[config.mk]
export PLATFORM = asap7
export DESIGN_NAME = spu_ln_ctrl
export DESIGN_NICKNAME = d
export VERILOG_FILES = /design/src/rtl/spu_ln_pkg.sv /design/src/rtl/spu_ln_wr_delay.sv /design/src/rtl/spu_ln_ctrl.sv
export SDC_FILE = /design/constraint.sdc
export NUM_CORES = 1
export LEC_CHECK = 0
export ABC_AREA = 1
export BUFFER_PORTS_ARGS = -buffer_cell BUFx2_ASAP7_75t_R
export CAP_MARGIN = 10
export CORE_MARGIN = 0.75
export CORE_UTILIZATION = 40
export CORNER = WC
export CTS_BUF_LIST = BUFx4_ASAP7_75t_R BUFx8_ASAP7_75t_R
export DETAILED_ROUTE_END_ITERATION = 6
export PLACE_DENSITY = 0.6
export SLEW_MARGIN = 40
export SYNTH_ARGS = -nofsm -noshare
export SYNTH_HDL_FRONTEND = slang
export SYNTH_SLANG_ARGS = --single-unit
export TNS_END_PERCENT = 10
[constraint.sdc]
# times in ps, capacitances in fF
create_clock -name core_clk -period 570 [get_ports core_clk]
set_input_delay 114 -clock core_clk [delete_from_list [all_inputs] [get_ports core_clk]]
set_output_delay 114 -clock core_clk [all_outputs]
set_load 10 [all_outputs]
[src/rtl/spu_ln_pkg.sv]
// Shared constants for the SPU LayerNorm control path and datapath.
// Phase encodings here are the ones spu_ln_block decodes on ln_state.
package spu_ln_pkg;

    localparam logic [2:0] LN_IDLE      = 3'b000;
    localparam logic [2:0] LN_SUM_COUNT = 3'b001;
    localparam logic [2:0] LN_SUM_DIV   = 3'b011;
    localparam logic [2:0] LN_SQRT      = 3'b100;
    localparam logic [2:0] LN_OUT       = 3'b110;

    localparam int LN_MAX_WORDS = 512;
    localparam int LN_WADDR_W   = 9;
    localparam int LN_WR_LAT    = 3;

    // DONE is private to the sequencer and is shown as IDLE to the datapath
    typedef enum logic [2:0] {
        ST_IDLE      = LN_IDLE,
        ST_SUM_COUNT = LN_SUM_COUNT,
        ST_SUM_DIV   = LN_SUM_DIV,
        ST_SQRT      = LN_SQRT,
        ST_OUT       = LN_OUT,
        ST_DONE      = 3'b111
    } ln_ctrl_st_e;

    function automatic logic [9:0] ln_clamp_len(input logic [9:0] len, input int max_w);
        if (int'(len) > max_w) return 10'(max_w);
        return len;
    endfunction

endpackage

[src/rtl/spu_ln_wr_delay.sv]
// Fixed-depth {valid, addr} delay line that turns OUT-phase reads into
// output-buffer writes aligned with the datapath output register.
module spu_ln_wr_delay #(
    parameter int AW    = 9,
    parameter int DEPTH = 3
) (
    input  logic          clk_i,
    input  logic          rst_i,
    input  logic          vld_i,
    input  logic [AW-1:0] addr_i,
    output logic          vld_o,
    output logic [AW-1:0] addr_o,
    output logic          busy_o
);

    logic [DEPTH-1:0]         vld_pipe_q;
    logic [DEPTH-1:0][AW-1:0] addr_pipe_q;

    always_ff @(posedge clk_i or posedge rst_i) begin
        if (rst_i) begin
            vld_pipe_q  <= '0;
            addr_pipe_q <= '0;
        end else begin
            vld_pipe_q  <= {vld_pipe_q[DEPTH-2:0], vld_i};
            addr_pipe_q <= {addr_pipe_q[DEPTH-2:0], addr_i};
        end
    end

    assign vld_o  = vld_pipe_q[DEPTH-1];
    assign addr_o = addr_pipe_q[DEPTH-1];
    // Includes the output stage, so DONE waits for the last write to retire
    assign busy_o = |vld_pipe_q;

endmodule

[src/rtl/spu_ln_ctrl.sv]
// LayerNorm sequencer: statistics pass, divide, sqrt wait, output pass.
// Define SPU_LN_CTRL_TIMEOUT_EN to abort the sqrt wait at sqrt_cnt=255.
module spu_ln_ctrl
    import spu_ln_pkg::*;
#(
    parameter int WADDR_W   = LN_WADDR_W,
    parameter int MAX_WORDS = LN_MAX_WORDS
) (
    input  logic               core_clk,
    input  logic               rst,
    input  logic               start,
    input  logic [9:0]         len_words,
    output logic               busy,
    output logic               done,
    output logic               err,
    output logic               rd_en,
    output logic [WADDR_W-1:0] rd_addr,
    output logic [2:0]         ln_state,
    output logic               sum_en,
    output logic               sum_div_cnt,
    output logic [7:0]         sqrt_cnt,
    input  logic               sum_div_finish,
    input  logic               sqrt_reci_finish,
    output logic               wr_en,
    output logic [WADDR_W-1:0] wr_addr
);

    ln_ctrl_st_e        state_q, state_d;
    logic [9:0]         k_q, k_d;
    logic [9:0]         n_q, n_d;
    logic [7:0]         sqc_q, sqc_d;
    logic               err_q, err_d;
    logic [WADDR_W-1:0] rd_addr_q;
    logic               pipe_busy;

    always_ff @(posedge core_clk or posedge rst) begin
        if (rst) begin
            state_q   <= ST_IDLE;
            k_q       <= '0;
            n_q       <= '0;
            sqc_q     <= '0;
            err_q     <= 1'b0;
            rd_addr_q <= '0;
        end else begin
            state_q <= state_d;
            k_q     <= k_d;
            n_q     <= n_d;
            sqc_q   <= sqc_d;
            err_q   <= err_d;
            if (rd_en) rd_addr_q <= rd_addr;
        end
    end

    always_comb begin
        state_d     = state_q;
        k_d         = k_q;
        n_d         = n_q;
        err_d       = err_q;
        rd_en       = 1'b0;
        sum_en      = 1'b0;
        sum_div_cnt = 1'b0;
        done        = 1'b0;
        case (state_q)
            ST_IDLE: begin
                if (start) begin
                    err_d   = 1'b0;
                    n_d     = ln_clamp_len(len_words, MAX_WORDS);
                    k_d     = '0;
                    state_d = (n_d == '0) ? ST_DONE : ST_SUM_COUNT;
                end
            end
            ST_SUM_COUNT: begin
                rd_en  = (k_q < n_q);
                // data lands two cycles after the read: buffer latency + datapath input reg
                sum_en = (k_q >= 10'd2);
                if (k_q == n_q + 10'd1) begin
                    state_d = ST_SUM_DIV;
                    k_d     = '0;
                end else begin
                    k_d = k_q + 10'd1;
                end
            end
            ST_SUM_DIV: begin
                sum_div_cnt = k_q[0];
                if (!k_q[0]) begin
                    k_d = 10'd1;
                end else if (sum_div_finish) begin
                    state_d = ST_SQRT;
                    k_d     = '0;
                end else begin
                    err_d   = 1'b1;
                    state_d = ST_DONE;
                    k_d     = '0;
                end
            end
            ST_SQRT: begin
                if (sqrt_reci_finish) begin
                    state_d = ST_OUT;
                    k_d     = '0;
                end
`ifdef SPU_LN_CTRL_TIMEOUT_EN
                else if (sqc_q == 8'hFF) begin
                    err_d   = 1'b1;
                    state_d = ST_DONE;
                end
`endif
            end
            ST_OUT: begin
                rd_en = (k_q < n_q);
                if (k_q == n_q + 10'd1) begin
                    state_d = ST_DONE;
                    k_d     = '0;
                end else begin
                    k_d = k_q + 10'd1;
                end
            end
            ST_DONE: begin
                if (!pipe_busy) begin
                    done    = 1'b1;
                    state_d = ST_IDLE;
                end
            end
            default: state_d = ST_IDLE;
        endcase

        // Counter restarts from 0 on every SQRT entry and is 0 elsewhere
        sqc_d = '0;
        if (state_q == ST_SQRT && state_d == ST_SQRT)
            sqc_d = (sqc_q == 8'hFF) ? sqc_q : sqc_q + 8'd1;
    end

    assign busy     = (state_q != ST_IDLE);
    assign err      = err_q;
    assign rd_addr  = rd_en ? WADDR_W'(k_q) : rd_addr_q;
    assign ln_state = (state_q == ST_DONE) ? LN_IDLE : state_q;
    assign sqrt_cnt = sqc_q;

    spu_ln_wr_delay #(
        .AW    (WADDR_W),
        .DEPTH (LN_WR_LAT)
    ) u_wr_dly (
        .clk_i  (core_clk),
        .rst_i  (rst),
        .vld_i  (rd_en && state_q == ST_OUT),
        .addr_i (rd_addr),
        .vld_o  (wr_en),
        .addr_o (wr_addr),
        .busy_o (pipe_busy)
    );

endmodule

==> results of run 1 <==
-- flip-flops by register name, indices dropped and copies added, names as in the netlist --
register              cells
err                       1
state_q                   3
k_q                      10
rd_addr_q                 9
u_wr_dly.vld_pipe_q       3
u_wr_dly.addr_pipe_q     18
sqrt_cnt                  8
n_q                      10
u_wr_dly.addr_o           9
-- cell families after synthesis --
logic type,synth area share
AOI/OAI and AO/OA,0.155
adders and majority gates,0.0115
xor gates and xnor gates,0.0736
and+or+nand+nor,0.182
buffers and inverters,0.107
DFF,0.470
other,0.000764
-- per-layer routing --
layer	vias up	GRT usage	part of all wire
M2	2061	0.155	0.37
M7	-	0	0
M5	0	0.0279	0.037
M6	0	0	0
M4	48	0.0209	0.055
M3	129	0.165	0.53
M1	1463	-	-
-- cell type report --
type,instances,area [um2],area share
tie cells,71,3.11,0.0432
flip-flops and latches,71,26.9,0.374
repair buffers,113,9.56,0.133
clock buffers,10,1.02,0.0142
inverters,80,3.75,0.0521
multi-input cells,210,24.4,0.340
clock inverters,6,0.554,0.00771
well taps,88,2.57,0.0357
-- timing repair --
item / 4_1_cts / 5_1_grt
gates resized for setup: 34 / 5
pin swaps: 2 / 1
setup endpoints to repair: 11 / 12
setup buffers: 3 / 0
gates cloned: 0 / 0
-- power by group --
group / switching (uW) / leakage [uW] / internal (uW)
Clock: 43.4 / 0.0257 / 29.3
Sequential: 13.9 / 0.140 / 118
Combinational: 198 / 0.632 / 125
-- worst min-delay path by stage --
stage / to / slack, ps / cells past startpoint
floorplan: u_wr_dly.addr_o[0] / 67 / 1
global placement: u_wr_dly.addr_o[5] / 67 / 1
detailed placement: u_wr_dly.addr_o[6] / 68 / 1
CTS: u_wr_dly.addr_o[4] / 26 / 2
global route: u_wr_dly.addr_o[4] / 20 / 2
finish: u_wr_dly.addr_o[4] / 29 / 2
-- critical path, stage by stage, from the launching register on --
cell	delay (ps)
DFFASRHQNx1	111
INVx1	32
NOR2x1	20
MAJx2	40
AO21x1	33
AO21x1	36
NOR2x1	26
BUFx6f	38
AO21x1	38
OAI21x1	27
BUFx6f	40
-- per-stage QoR --
step	utilization	setup TNS (ps)	total power (uW)	instances
5_1_grt	0.507	-926	550	649
3_5_place_dp	0.487	0	441	630
3_3_place_gp	0.484	0	438	628
6_report	0.507	-717	529	649
4_1_cts	0.506	-762	533	649
2_1_floorplan	-	-171	392	457
-- cell usage in the layout, fill, tap and decap left out, types with 2 or more instances in the layout --
cell and n:
DFFASRHQNx1 71, BUFx6f 10, NAND2x1 16, AO22x1 9, INVx3 2, NAND2x2 4
BUFx4 10, NOR2x2 2, AOI21x1 14, NOR2x1 31, XOR2x2 23, TIEHIx1 71
AND5x1 2, INVx1 73, MAJx2 5, OA21x2 5, OAI21x1 27, NAND3x1 5
AO21x1 20, XNOR2x1 3, AND2x2 10, NOR3x1 2, BUFx3 2, AND4x1 4
AND3x1 9, BUFx2 96, NAND3x2 3, OR3x1 5, INVx2 6, INVx6 2
OR4x1 2
==> metrics.cfg, run 1 <==
[outcome]
outcome=finished, violations left
failed_checks=negative setup slack

[yosys]
synth-main-ff-cell=DFFASRHQNx1
netlist_instances=387
yosys.area.top_type=DFFASRHQNx1
synth.avg_cell_area_um2=0.148
synth.yosys.seq_area_share=0.470
synth.most_common_cell=INVx1
synth_cell_types=39
synth_common_cells=INVx1 (78), DFFASRHQNx1 (71), NOR2x1 (31), OAI21x1 (27), XOR2x2 (23)
netlist_area_um2=57.3
yosysTopAreaCellShare=0.470
synth-seq-cells=71
ys_warn_count=1
synth_async_sr_flop_share=1.00
synthTopCellsByArea=DFFASRHQNx1 (47%), XOR2x2 (6.4%), INVx1 (6.0%)

[drt]
routedWlPerCell_um=1.56
wirelength_mm=1.01
drtIter0Drc=58
dr_total_vias=3701
dr_wl_m3_um=537
first_pass_iters=4
vias_per_cell=5.70
wl_m4_um=56
drc=0
wl_m2_um=379
ant_nets=0

[worst_setup_path]
r2r-start=state_q[0]
critPathArrivalTime_ps=536
crit_start=n_q[8]
critPathKind=flip-flop to primary output
crit_required_ps=456
cp_max_fo=10
timing.rr.end=k_q[6]
worstSetupStartpointType=flip-flop
endpoint=rd_addr[2]
reg2regPathDepth=9
r2r_slack_ps=63
crit_path_end_kind=primary output

[layout]
fin_area_um2=71.9
diodes=0
syn_to_final_growth_pct=25.5
fillerInstances=773
nNetsFinal=571
drive_gt1_frac=0.346

[clock_tree]
cts_buffer_depth=2
insertion_delay_ps=92
cts.sinks=71
path_clk_slew_ps=36
cts_made_buffers=9
cts_tree=built
htreeDepth=3
clock-root-buffer=BUFx4
ctsHoldBuffers=0

[floorplan]
start_util=0.404
rows=44
fp.dieW_um=13.5
die_y_um=13.5
num_io_pins=51
core_area_um2=142
dieArea_um2=181

[timing]
setup_ws_ps=-79.5
max_slew_margin=0.652
rsz0062_at_grt=true
setup_viol=10
period_share=1.14
final_max_slew_viol_count=0
finalClockSkew_ps=5.85
min_period_ps=650
clock.fmax_ghz=1.54
whs_ps=29.0
worstMarginPinSlew_ps=111
hold_viol=0

[global_routing]
grt_max_degree=28
gr-usage-all-layers=0.0759
grt_pass1_wl_mm=1.73
grt_pass1_vias=3774
overflow=0

[placed_design]
place.gp.congestion=0.540
io_buffers=50
dp_slack_ps=0.311
dp_hpwl_um=820
dpl_cell_area_um2=69.0

[power]
ir_drop_mv=1.75
leakage_uw=0.797
p_per_area_nw_per_um2=7360

[worst_hold_path]
hold_class=primary input to async pin

[run]
maxCapViolations=0

(Power assumes the default switching activity.)
==> run 2, diff against run 1 <==
--- a/config.mk
+++ b/config.mk
@@ -9,11 +9,11 @@
 export BUFFER_PORTS_ARGS = -buffer_cell BUFx2_ASAP7_75t_R
 export CAP_MARGIN = 10
 export CORE_MARGIN = 0.75
-export CORE_UTILIZATION = 40
+export CORE_UTILIZATION = 45
 export CORNER = WC
 export CTS_BUF_LIST = BUFx4_ASAP7_75t_R BUFx8_ASAP7_75t_R
 export DETAILED_ROUTE_END_ITERATION = 6
-export PLACE_DENSITY = 0.6
+export PLACE_DENSITY = 0.66
 export SLEW_MARGIN = 40
 export SYNTH_ARGS = -nofsm -noshare
 export SYNTH_HDL_FRONTEND = slang
==> run 2 against run 1 <==
The flow still finishes with violations (negative setup slack). Utilization grew 6.6 points. Count of clock-buffer cells in the layout unchanged. Critical path depth shrank 1. Clock skew grew 0.27 ps. Cell area decreased by 0.91%. Clock power grew 2.7%. Worst hold slack improved by 0.78 ps. Register-to-register slack better by 4 ps. Die area decreased by 9.9%. Maximum frequency down 0.83%. Sequential share of layout area is 0.34 points higher. Combinational power is 2% lower.
==> metrics.cfg, run 2 (synthesis gave the netlist of run 1 again) <==
[outcome]
outcome=finished, violations left  ; unchanged
failed_checks=negative setup slack  ; unchanged

[floorplan]
start_util=0.461  ; was 0.404
rows=41  ; was 44
dieArea_um2=163  ; was 181 um2
num_io_pins=51  ; unchanged
die_y_um=12.8  ; was 13.5 um
core_area_um2=124  ; was 142 um2
fp.dieW_um=12.8  ; was 13.5 um

[timing]
finalClockSkew_ps=6.12  ; was 5.85 ps
tns_ps=-770  ; was -717 ps
max_slew_margin=0.703  ; was 0.652
setup_viol=10  ; unchanged
worstMarginPinSlew_ps=95.0  ; was 111 ps
whs_ps=29.8  ; was 29.0 ps
period_share=1.15  ; was 1.14
setup_ws_ps=-84.9  ; was -79.5 ps
hold_viol=0  ; unchanged
final_max_slew_viol_count=0  ; unchanged
min_period_ps=655  ; was 650 ps
clock.fmax_ghz=1.53  ; was 1.54 GHz
rsz0062_at_grt=true  ; unchanged

[power]
leakage_uw=0.782  ; was 0.797 uW
ir_drop_mv=3.91  ; was 1.75 mV
p_per_area_nw_per_um2=7340  ; was 7360 nW/um2

[clock_tree]
path_clk_slew_ps=36  ; about the same
cts_tree=built  ; unchanged
insertion_delay_ps=94  ; was 92 ps
cts_made_buffers=9  ; unchanged
ctsHoldBuffers=0  ; unchanged
htreeDepth=3  ; unchanged
cts.sinks=71  ; unchanged
cts_buffer_depth=2  ; unchanged
clock-root-buffer=BUFx4  ; unchanged

[global_routing]
grt_pass1_vias=3589  ; was 3774
overflow=0  ; unchanged
grt_max_degree=42  ; was 28
grt_pass1_wl_mm=1.64  ; was 1.73 mm
gr-usage-all-layers=0.0794  ; was 0.0759

[layout]
final_cell_mix=BUFx2 (88), INVx1 (74), DFFASRHQNx1 (71), TIEHIx1 (71), NOR2x1 (31)  ; was BUFx2 (96), INVx1 (73), DFFASRHQNx1 (71), TIEHIx1 (71), NOR2x1 (31)
post-route-util=0.573  ; was 0.507
syn_to_final_growth_pct=24.3  ; was 25.5%
final_common_cell=BUFx2  ; unchanged
finalNonFillerCells=635  ; was 649
multi_input_area_um2=24.3  ; was 24.4 um2
seqCellArea_um2=26.9  ; unchanged
largest_reg_flops=18  ; unchanged
nNetsFinal=563  ; was 571
diodes=0  ; unchanged
drive_gt1_frac=0.335  ; was 0.346
reg.largest.list=u_wr_dly.addr_pipe_q: 18 flops, k_q: 10 flops, n_q: 10 flops  ; unchanged
fillerInstances=677  ; was 773
top_register=u_wr_dly.addr_pipe_q  ; unchanged
fin_area_um2=71.2  ; was 71.9 um2

[drt]
dr_total_vias=3684  ; was 3701
dr_wl_m3_um=497  ; was 537 um
wl_m2_um=379  ; unchanged
first_pass_iters=2  ; was 4
vias_per_cell=5.80  ; was 5.70
drc=0  ; unchanged
wirelength_um=986  ; was 1.01 mm
drtIter0Drc=52  ; was 58
ant_nets=0  ; unchanged
routedWlPerCell_um=1.55  ; was 1.56 um
wl_m4_um=86  ; was 56 um

[worst_hold_path]
hold_class=primary input to async pin  ; unchanged

[placed_design]
dpl_cell_area_um2=67.6  ; was 69.0 um2
io_buffers=50  ; unchanged
dp_hpwl_um=771  ; was 820 um
place.gp.congestion=0.543  ; was 0.540
placed_cells=611  ; was 630

[run]
maxCapViolations=0  ; unchanged

[worst_setup_path]
critPathKind=flip-flop to primary output  ; unchanged
critPathArrivalTime_ps=541  ; was 536 ps
crit_path_end_kind=primary output  ; unchanged
worstSetupStartpointType=flip-flop  ; unchanged
crit_required_ps=456  ; about the same
cp_max_fo=10  ; unchanged

==> run 2: cell count changes in the layout (fill, tap and decap cells not counted), sizes merged <==
| cell | previous run | this run |
|---|---|---|
| CKINVDC | 0 | 1 |
| BUF | 123 | 115 |
| INV | 86 | 85 |
==> run 2: final timing paths <==
check,start,to,slack (ps),depth (start not counted)
worst min register to register,u_wr_dly.addr_pipe_q[0],u_wr_dly.addr_pipe_q[9],62,1
worst min-delay path,rst,u_wr_dly.addr_o[3],30,2
worst max register to register,n_q[3],k_q[7],67,10
min in group core_clk,len_words[4],n_q[4],47,2
max in group asynchronous,rst,n_q[5],378,4
worst max-delay path,k_q[4],rd_addr[8],-85,9
==> run 2: power breakdown <==
part	leakage (uW)	switching [uW]	internal [uW]	total [uW]
sequential	0.140	13.8	118	132
combinational	0.616	195	120	316
clock	0.0264	43.6	31.1	74.8
total	0.782	253	269	523
==> run 2: what timing repair did <==
action / in CTS / in global routing
setup buffers: 3 / 3
resized for setup: 30 / 7
setup endpoints to repair: 11 / 12
pin swaps: 3 / 3
==> run 2: critical path, cell delays in order (launching register included) <==
cell and delay (ps):
DFFASRHQNx1 117, XOR2x2 67, NOR2x1 24, AO21x1 34, AO21x1 33, NOR2x1 27, BUFx6f 37, AO21x1 38
OAI21x1 28, BUFx6f 40
==> run 2: area by class of cell <==
| cell class | count | share of cell area |
|---|---|---|
| Clock inverter | 6 | 0.0102 |
| Timing Repair Buffer | 105 | 0.126 |
| Tie cell | 71 | 0.0436 |
| Clock buffer | 10 | 0.0154 |
| Inverter | 80 | 0.0524 |
| Sequential cell | 71 | 0.378 |
| Tap cell | 82 | 0.0336 |
| Multi-Input combinational cell | 210 | 0.341 |
==> run 2: per-layer routing <==
| metal | track usage | part of all wire | vias to the layer above |
|---|---|---|---|
| M1 | - | - | 1446 |
| M4 | 0.0317 | 0.087 | 28 |
| M2 | 0.175 | 0.38 | 2043 |
| M6 | 0 | 0 | 0 |
| M5 | 0.0237 | 0.023 | 0 |
| M7 | 0 | 0 | - |
| M3 | 0.160 | 0.50 | 167 |
==> run 2: metrics by stage <==
stage          power [uW]  worst slack, ps
5_1_grt               544             -111
3_3_place_gp          428             1.67
2_1_floorplan         392            -19.4
3_5_place_dp          431            -4.67
6_report              523            -84.9
4_1_cts               516            -90.4
==> run 3, diff against run 2 <==
--- a/config.mk
+++ b/config.mk
@@ -14,6 +14,7 @@
 export CTS_BUF_LIST = BUFx4_ASAP7_75t_R BUFx8_ASAP7_75t_R
 export DETAILED_ROUTE_END_ITERATION = 6
 export PLACE_DENSITY = 0.66
+export SKIP_LAST_GASP = 1
 export SLEW_MARGIN = 40
 export SYNTH_ARGS = -nofsm -noshare
 export SYNTH_HDL_FRONTEND = slang
==> run 3 against run 2 <==
The run still ends with negative setup slack unresolved. Die area unchanged. Global-route usage unchanged. Worst hold slack worse by 0.43 ps. Sequential share of layout area up 0.15 points. Count of clock-buffer cells in the layout did not move. Clock skew rose by 0.13 ps. Critical endpoint is now rd_addr[7]. Largest cell class unchanged. Largest power group unchanged.
==> metrics.cfg, run 3 (synthesis gave the netlist of run 1 again) <==
[worst_setup_path]
timing.rr.end=k_q[7]  ; unchanged
crit_chain=INVx1, NOR2x1, MAJx2, AO21x1, AO21x1, NOR2x1, BUFx6f, AO21x1, OAI21x1, BUFx6f  ; was XOR2x2, NOR2x1, AO21x1, AO21x1, NOR2x1, BUFx6f, AO21x1, OAI21x1, BUFx6f
crit_path_max_incr_delay_ps=113  ; was 117 ps
reg2regPathDepth=10  ; unchanged
slowest_stage=DFFASRHQNx1  ; unchanged
worstSetupStartpointType=flip-flop  ; unchanged
crit_path_end_kind=primary output  ; unchanged
crit_family=compound AO/OA/AOI/OAI gates  ; unchanged
r2r_slack_ps=67  ; about the same
path_buf_inv=3  ; was 2
crit_required_ps=456  ; about the same
r2r-start=n_q[3]  ; unchanged
critPathArrivalTime_ps=543  ; was 541 ps
critPathKind=flip-flop to primary output  ; unchanged
cp_max_fo=10  ; unchanged
cpMostUsedCell=AO21x1  ; unchanged

[timing]
worstMarginPinSlew_ps=95.4  ; was 95.0 ps
whs_ps=29.4  ; was 29.8 ps
setup_ws_ps=-86.9  ; was -84.9 ps
hold_viol=0  ; unchanged
min_period_ps=657  ; was 655 ps
rsz0062_at_grt=true  ; unchanged
max_slew_margin=0.702  ; was 0.703
finalClockSkew_ps=6.25  ; was 6.12 ps
setup_viol=11  ; was 10
clock.fmax_ghz=1.52  ; was 1.53 GHz
final_max_slew_viol_count=0  ; unchanged
period_share=1.15  ; about the same

[layout]
final_cell_mix=BUFx2 (91), INVx1 (74), DFFASRHQNx1 (71), TIEHIx1 (71), NOR2x1 (31)  ; was BUFx2 (88), INVx1 (74), DFFASRHQNx1 (71), TIEHIx1 (71), NOR2x1 (31)
final_common_cell=BUFx2  ; unchanged
finalNonFillerCells=635  ; unchanged
syn_to_final_growth_pct=23.8  ; was 24.3%
diodes=0  ; unchanged
reg.largest.list=u_wr_dly.addr_pipe_q: 18 flops, k_q: 10 flops, n_q: 10 flops  ; unchanged
largest_reg_flops=18  ; unchanged
nNetsFinal=563  ; unchanged
drive_gt1_frac=0.331  ; was 0.335
top_register=u_wr_dly.addr_pipe_q  ; unchanged
post-route-util=0.571  ; was 0.573

[worst_hold_path]
hold_class=primary input to async pin  ; unchanged

[drt]
dr_total_vias=3665  ; was 3684
first_pass_iters=3  ; was 2
routedWlPerCell_um=1.55  ; about the same
ant_nets=0  ; unchanged
wl_m4_um=83  ; was 86 um
vias_per_cell=5.77  ; was 5.80
drc=0  ; unchanged
drtIter0Drc=48  ; was 52
wl_m2_um=383  ; was 379 um
wirelength_um=985  ; was 986 um
dr_wl_m3_um=494  ; was 497 um

[placed_design]
place.gp.congestion=0.543  ; unchanged
dp_hpwl_um=771  ; unchanged
io_buffers=50  ; unchanged
placed_cells=611  ; unchanged

[floorplan]
start_util=0.461  ; unchanged
fp.dieW_um=12.8  ; unchanged
core_area_um2=124  ; unchanged
dieArea_um2=163  ; unchanged
rows=41  ; unchanged
die_y_um=12.8  ; unchanged
num_io_pins=51  ; unchanged

[power]
finalPower_uw=516  ; was 523 uW
leakage_uw=0.772  ; was 0.782 uW
ir_drop_mv=3.78  ; was 3.91 mV
p_per_area_nw_per_um2=7270  ; was 7340 nW/um2

[global_routing]
grt_pass1_wl_mm=1.64  ; unchanged
grt_max_degree=42  ; unchanged
grt_pass1_vias=3589  ; unchanged
gr-usage-all-layers=0.0794  ; unchanged
overflow=0  ; unchanged

[outcome]
outcome=finished, violations left  ; unchanged
failed_checks=negative setup slack  ; unchanged

[clock_tree]
cts_buffer_depth=2  ; unchanged
cts_made_buffers=9  ; unchanged
cts.sinks=71  ; unchanged
insertion_delay_ps=94  ; about the same
clock-root-buffer=BUFx4  ; unchanged
ctsHoldBuffers=0  ; unchanged
htreeDepth=3  ; unchanged
path_clk_slew_ps=37  ; was 36 ps
cts_tree=built  ; unchanged

[run]
maxCapViolations=0  ; unchanged

[run 3: cell types whose count changed in the layout (fill, tap and decap cells not counted)]
cell / before / now
BUFx2: 88 / 91
AND3x1: 9 / 11
AND3x2: 2 / 0
BUFx12f: 1 / 0
BUFx3: 1 / 0
BUFx4f: 1 / 0
[run 3: area by class of cell]
| type | instances | area, um2 |
|---|---|---|
| clock inverter | 6 | 0.729 |
| tie | 71 | 3.11 |
| timing repair buffer | 105 | 8.70 |
| tap | 82 | 2.39 |
| inverter | 80 | 3.73 |
| multi-input combinational | 210 | 24.3 |
| clock buffer | 10 | 1.09 |
| sequential | 71 | 26.9 |
| fill | 680 | 53.4 |
[run 3: worst max path at each step]
stage,startpoint,end,depth (start not counted)
6_report,n_q[4],rd_addr[7],10
5_1_grt,k_q[4],rd_addr[2],9
4_1_cts,k_q[8],rd_addr[8],10
3_5_place_dp,n_q[8],rd_addr[8],10
3_3_place_gp,n_q[8],rd_addr[8],10
2_1_floorplan,n_q[2],rd_addr[0],10
[run 3: timing repair]
item / CTS / global route
endpoints found under the setup margin: 11 / 12
pin swaps: 3 / 2
gates resized for setup: 28 / 0
setup buffers: 3 / 3
gates cloned: 0 / 0
[run 3: where the power goes]
group / internal, uW / switching [uW]
clock: 31.1 / 43.7
sequential: 118 / 13.8
combinational: 114 / 194
total: 263 / 251
[run 3: worst register-to-register path, stage delays in order, from the launching register on]
cell and delay [ps]:
DFFASRHQNx1 115, BUFx2 57, NOR2x2 32, NAND2x2 25, NOR2x1 36, AOI21x1 24
OAI21x1 24, NOR2x1 30, NAND3x2 55, NAND2x2 47, AOI21x1 30
[run 3: metrics by stage]
step                      setup TNS (ps)  instance area (um2)  setup slack [ps]
final                               -820                 70.9             -86.9
after global routing               -1091                 70.9              -111
after CTS                           -860                 70.4             -90.4
after detailed placement           -20.7                 67.6             -4.67
after global placement                 0                 67.6              1.67
after floorplan                     -171                 60.4             -19.4
[run 3: per-layer routing]
metal | global-route usage | vias up | part of all wire
M7 | 0 | - | 0
M3 | 0.160 | 163 | 0.50
M5 | 0.0237 | 0 | 0.022
M2 | 0.175 | 2030 | 0.39
M6 | 0 | 0 | 0
M4 | 0.0317 | 26 | 0.084
M1 | - | 1446 | -
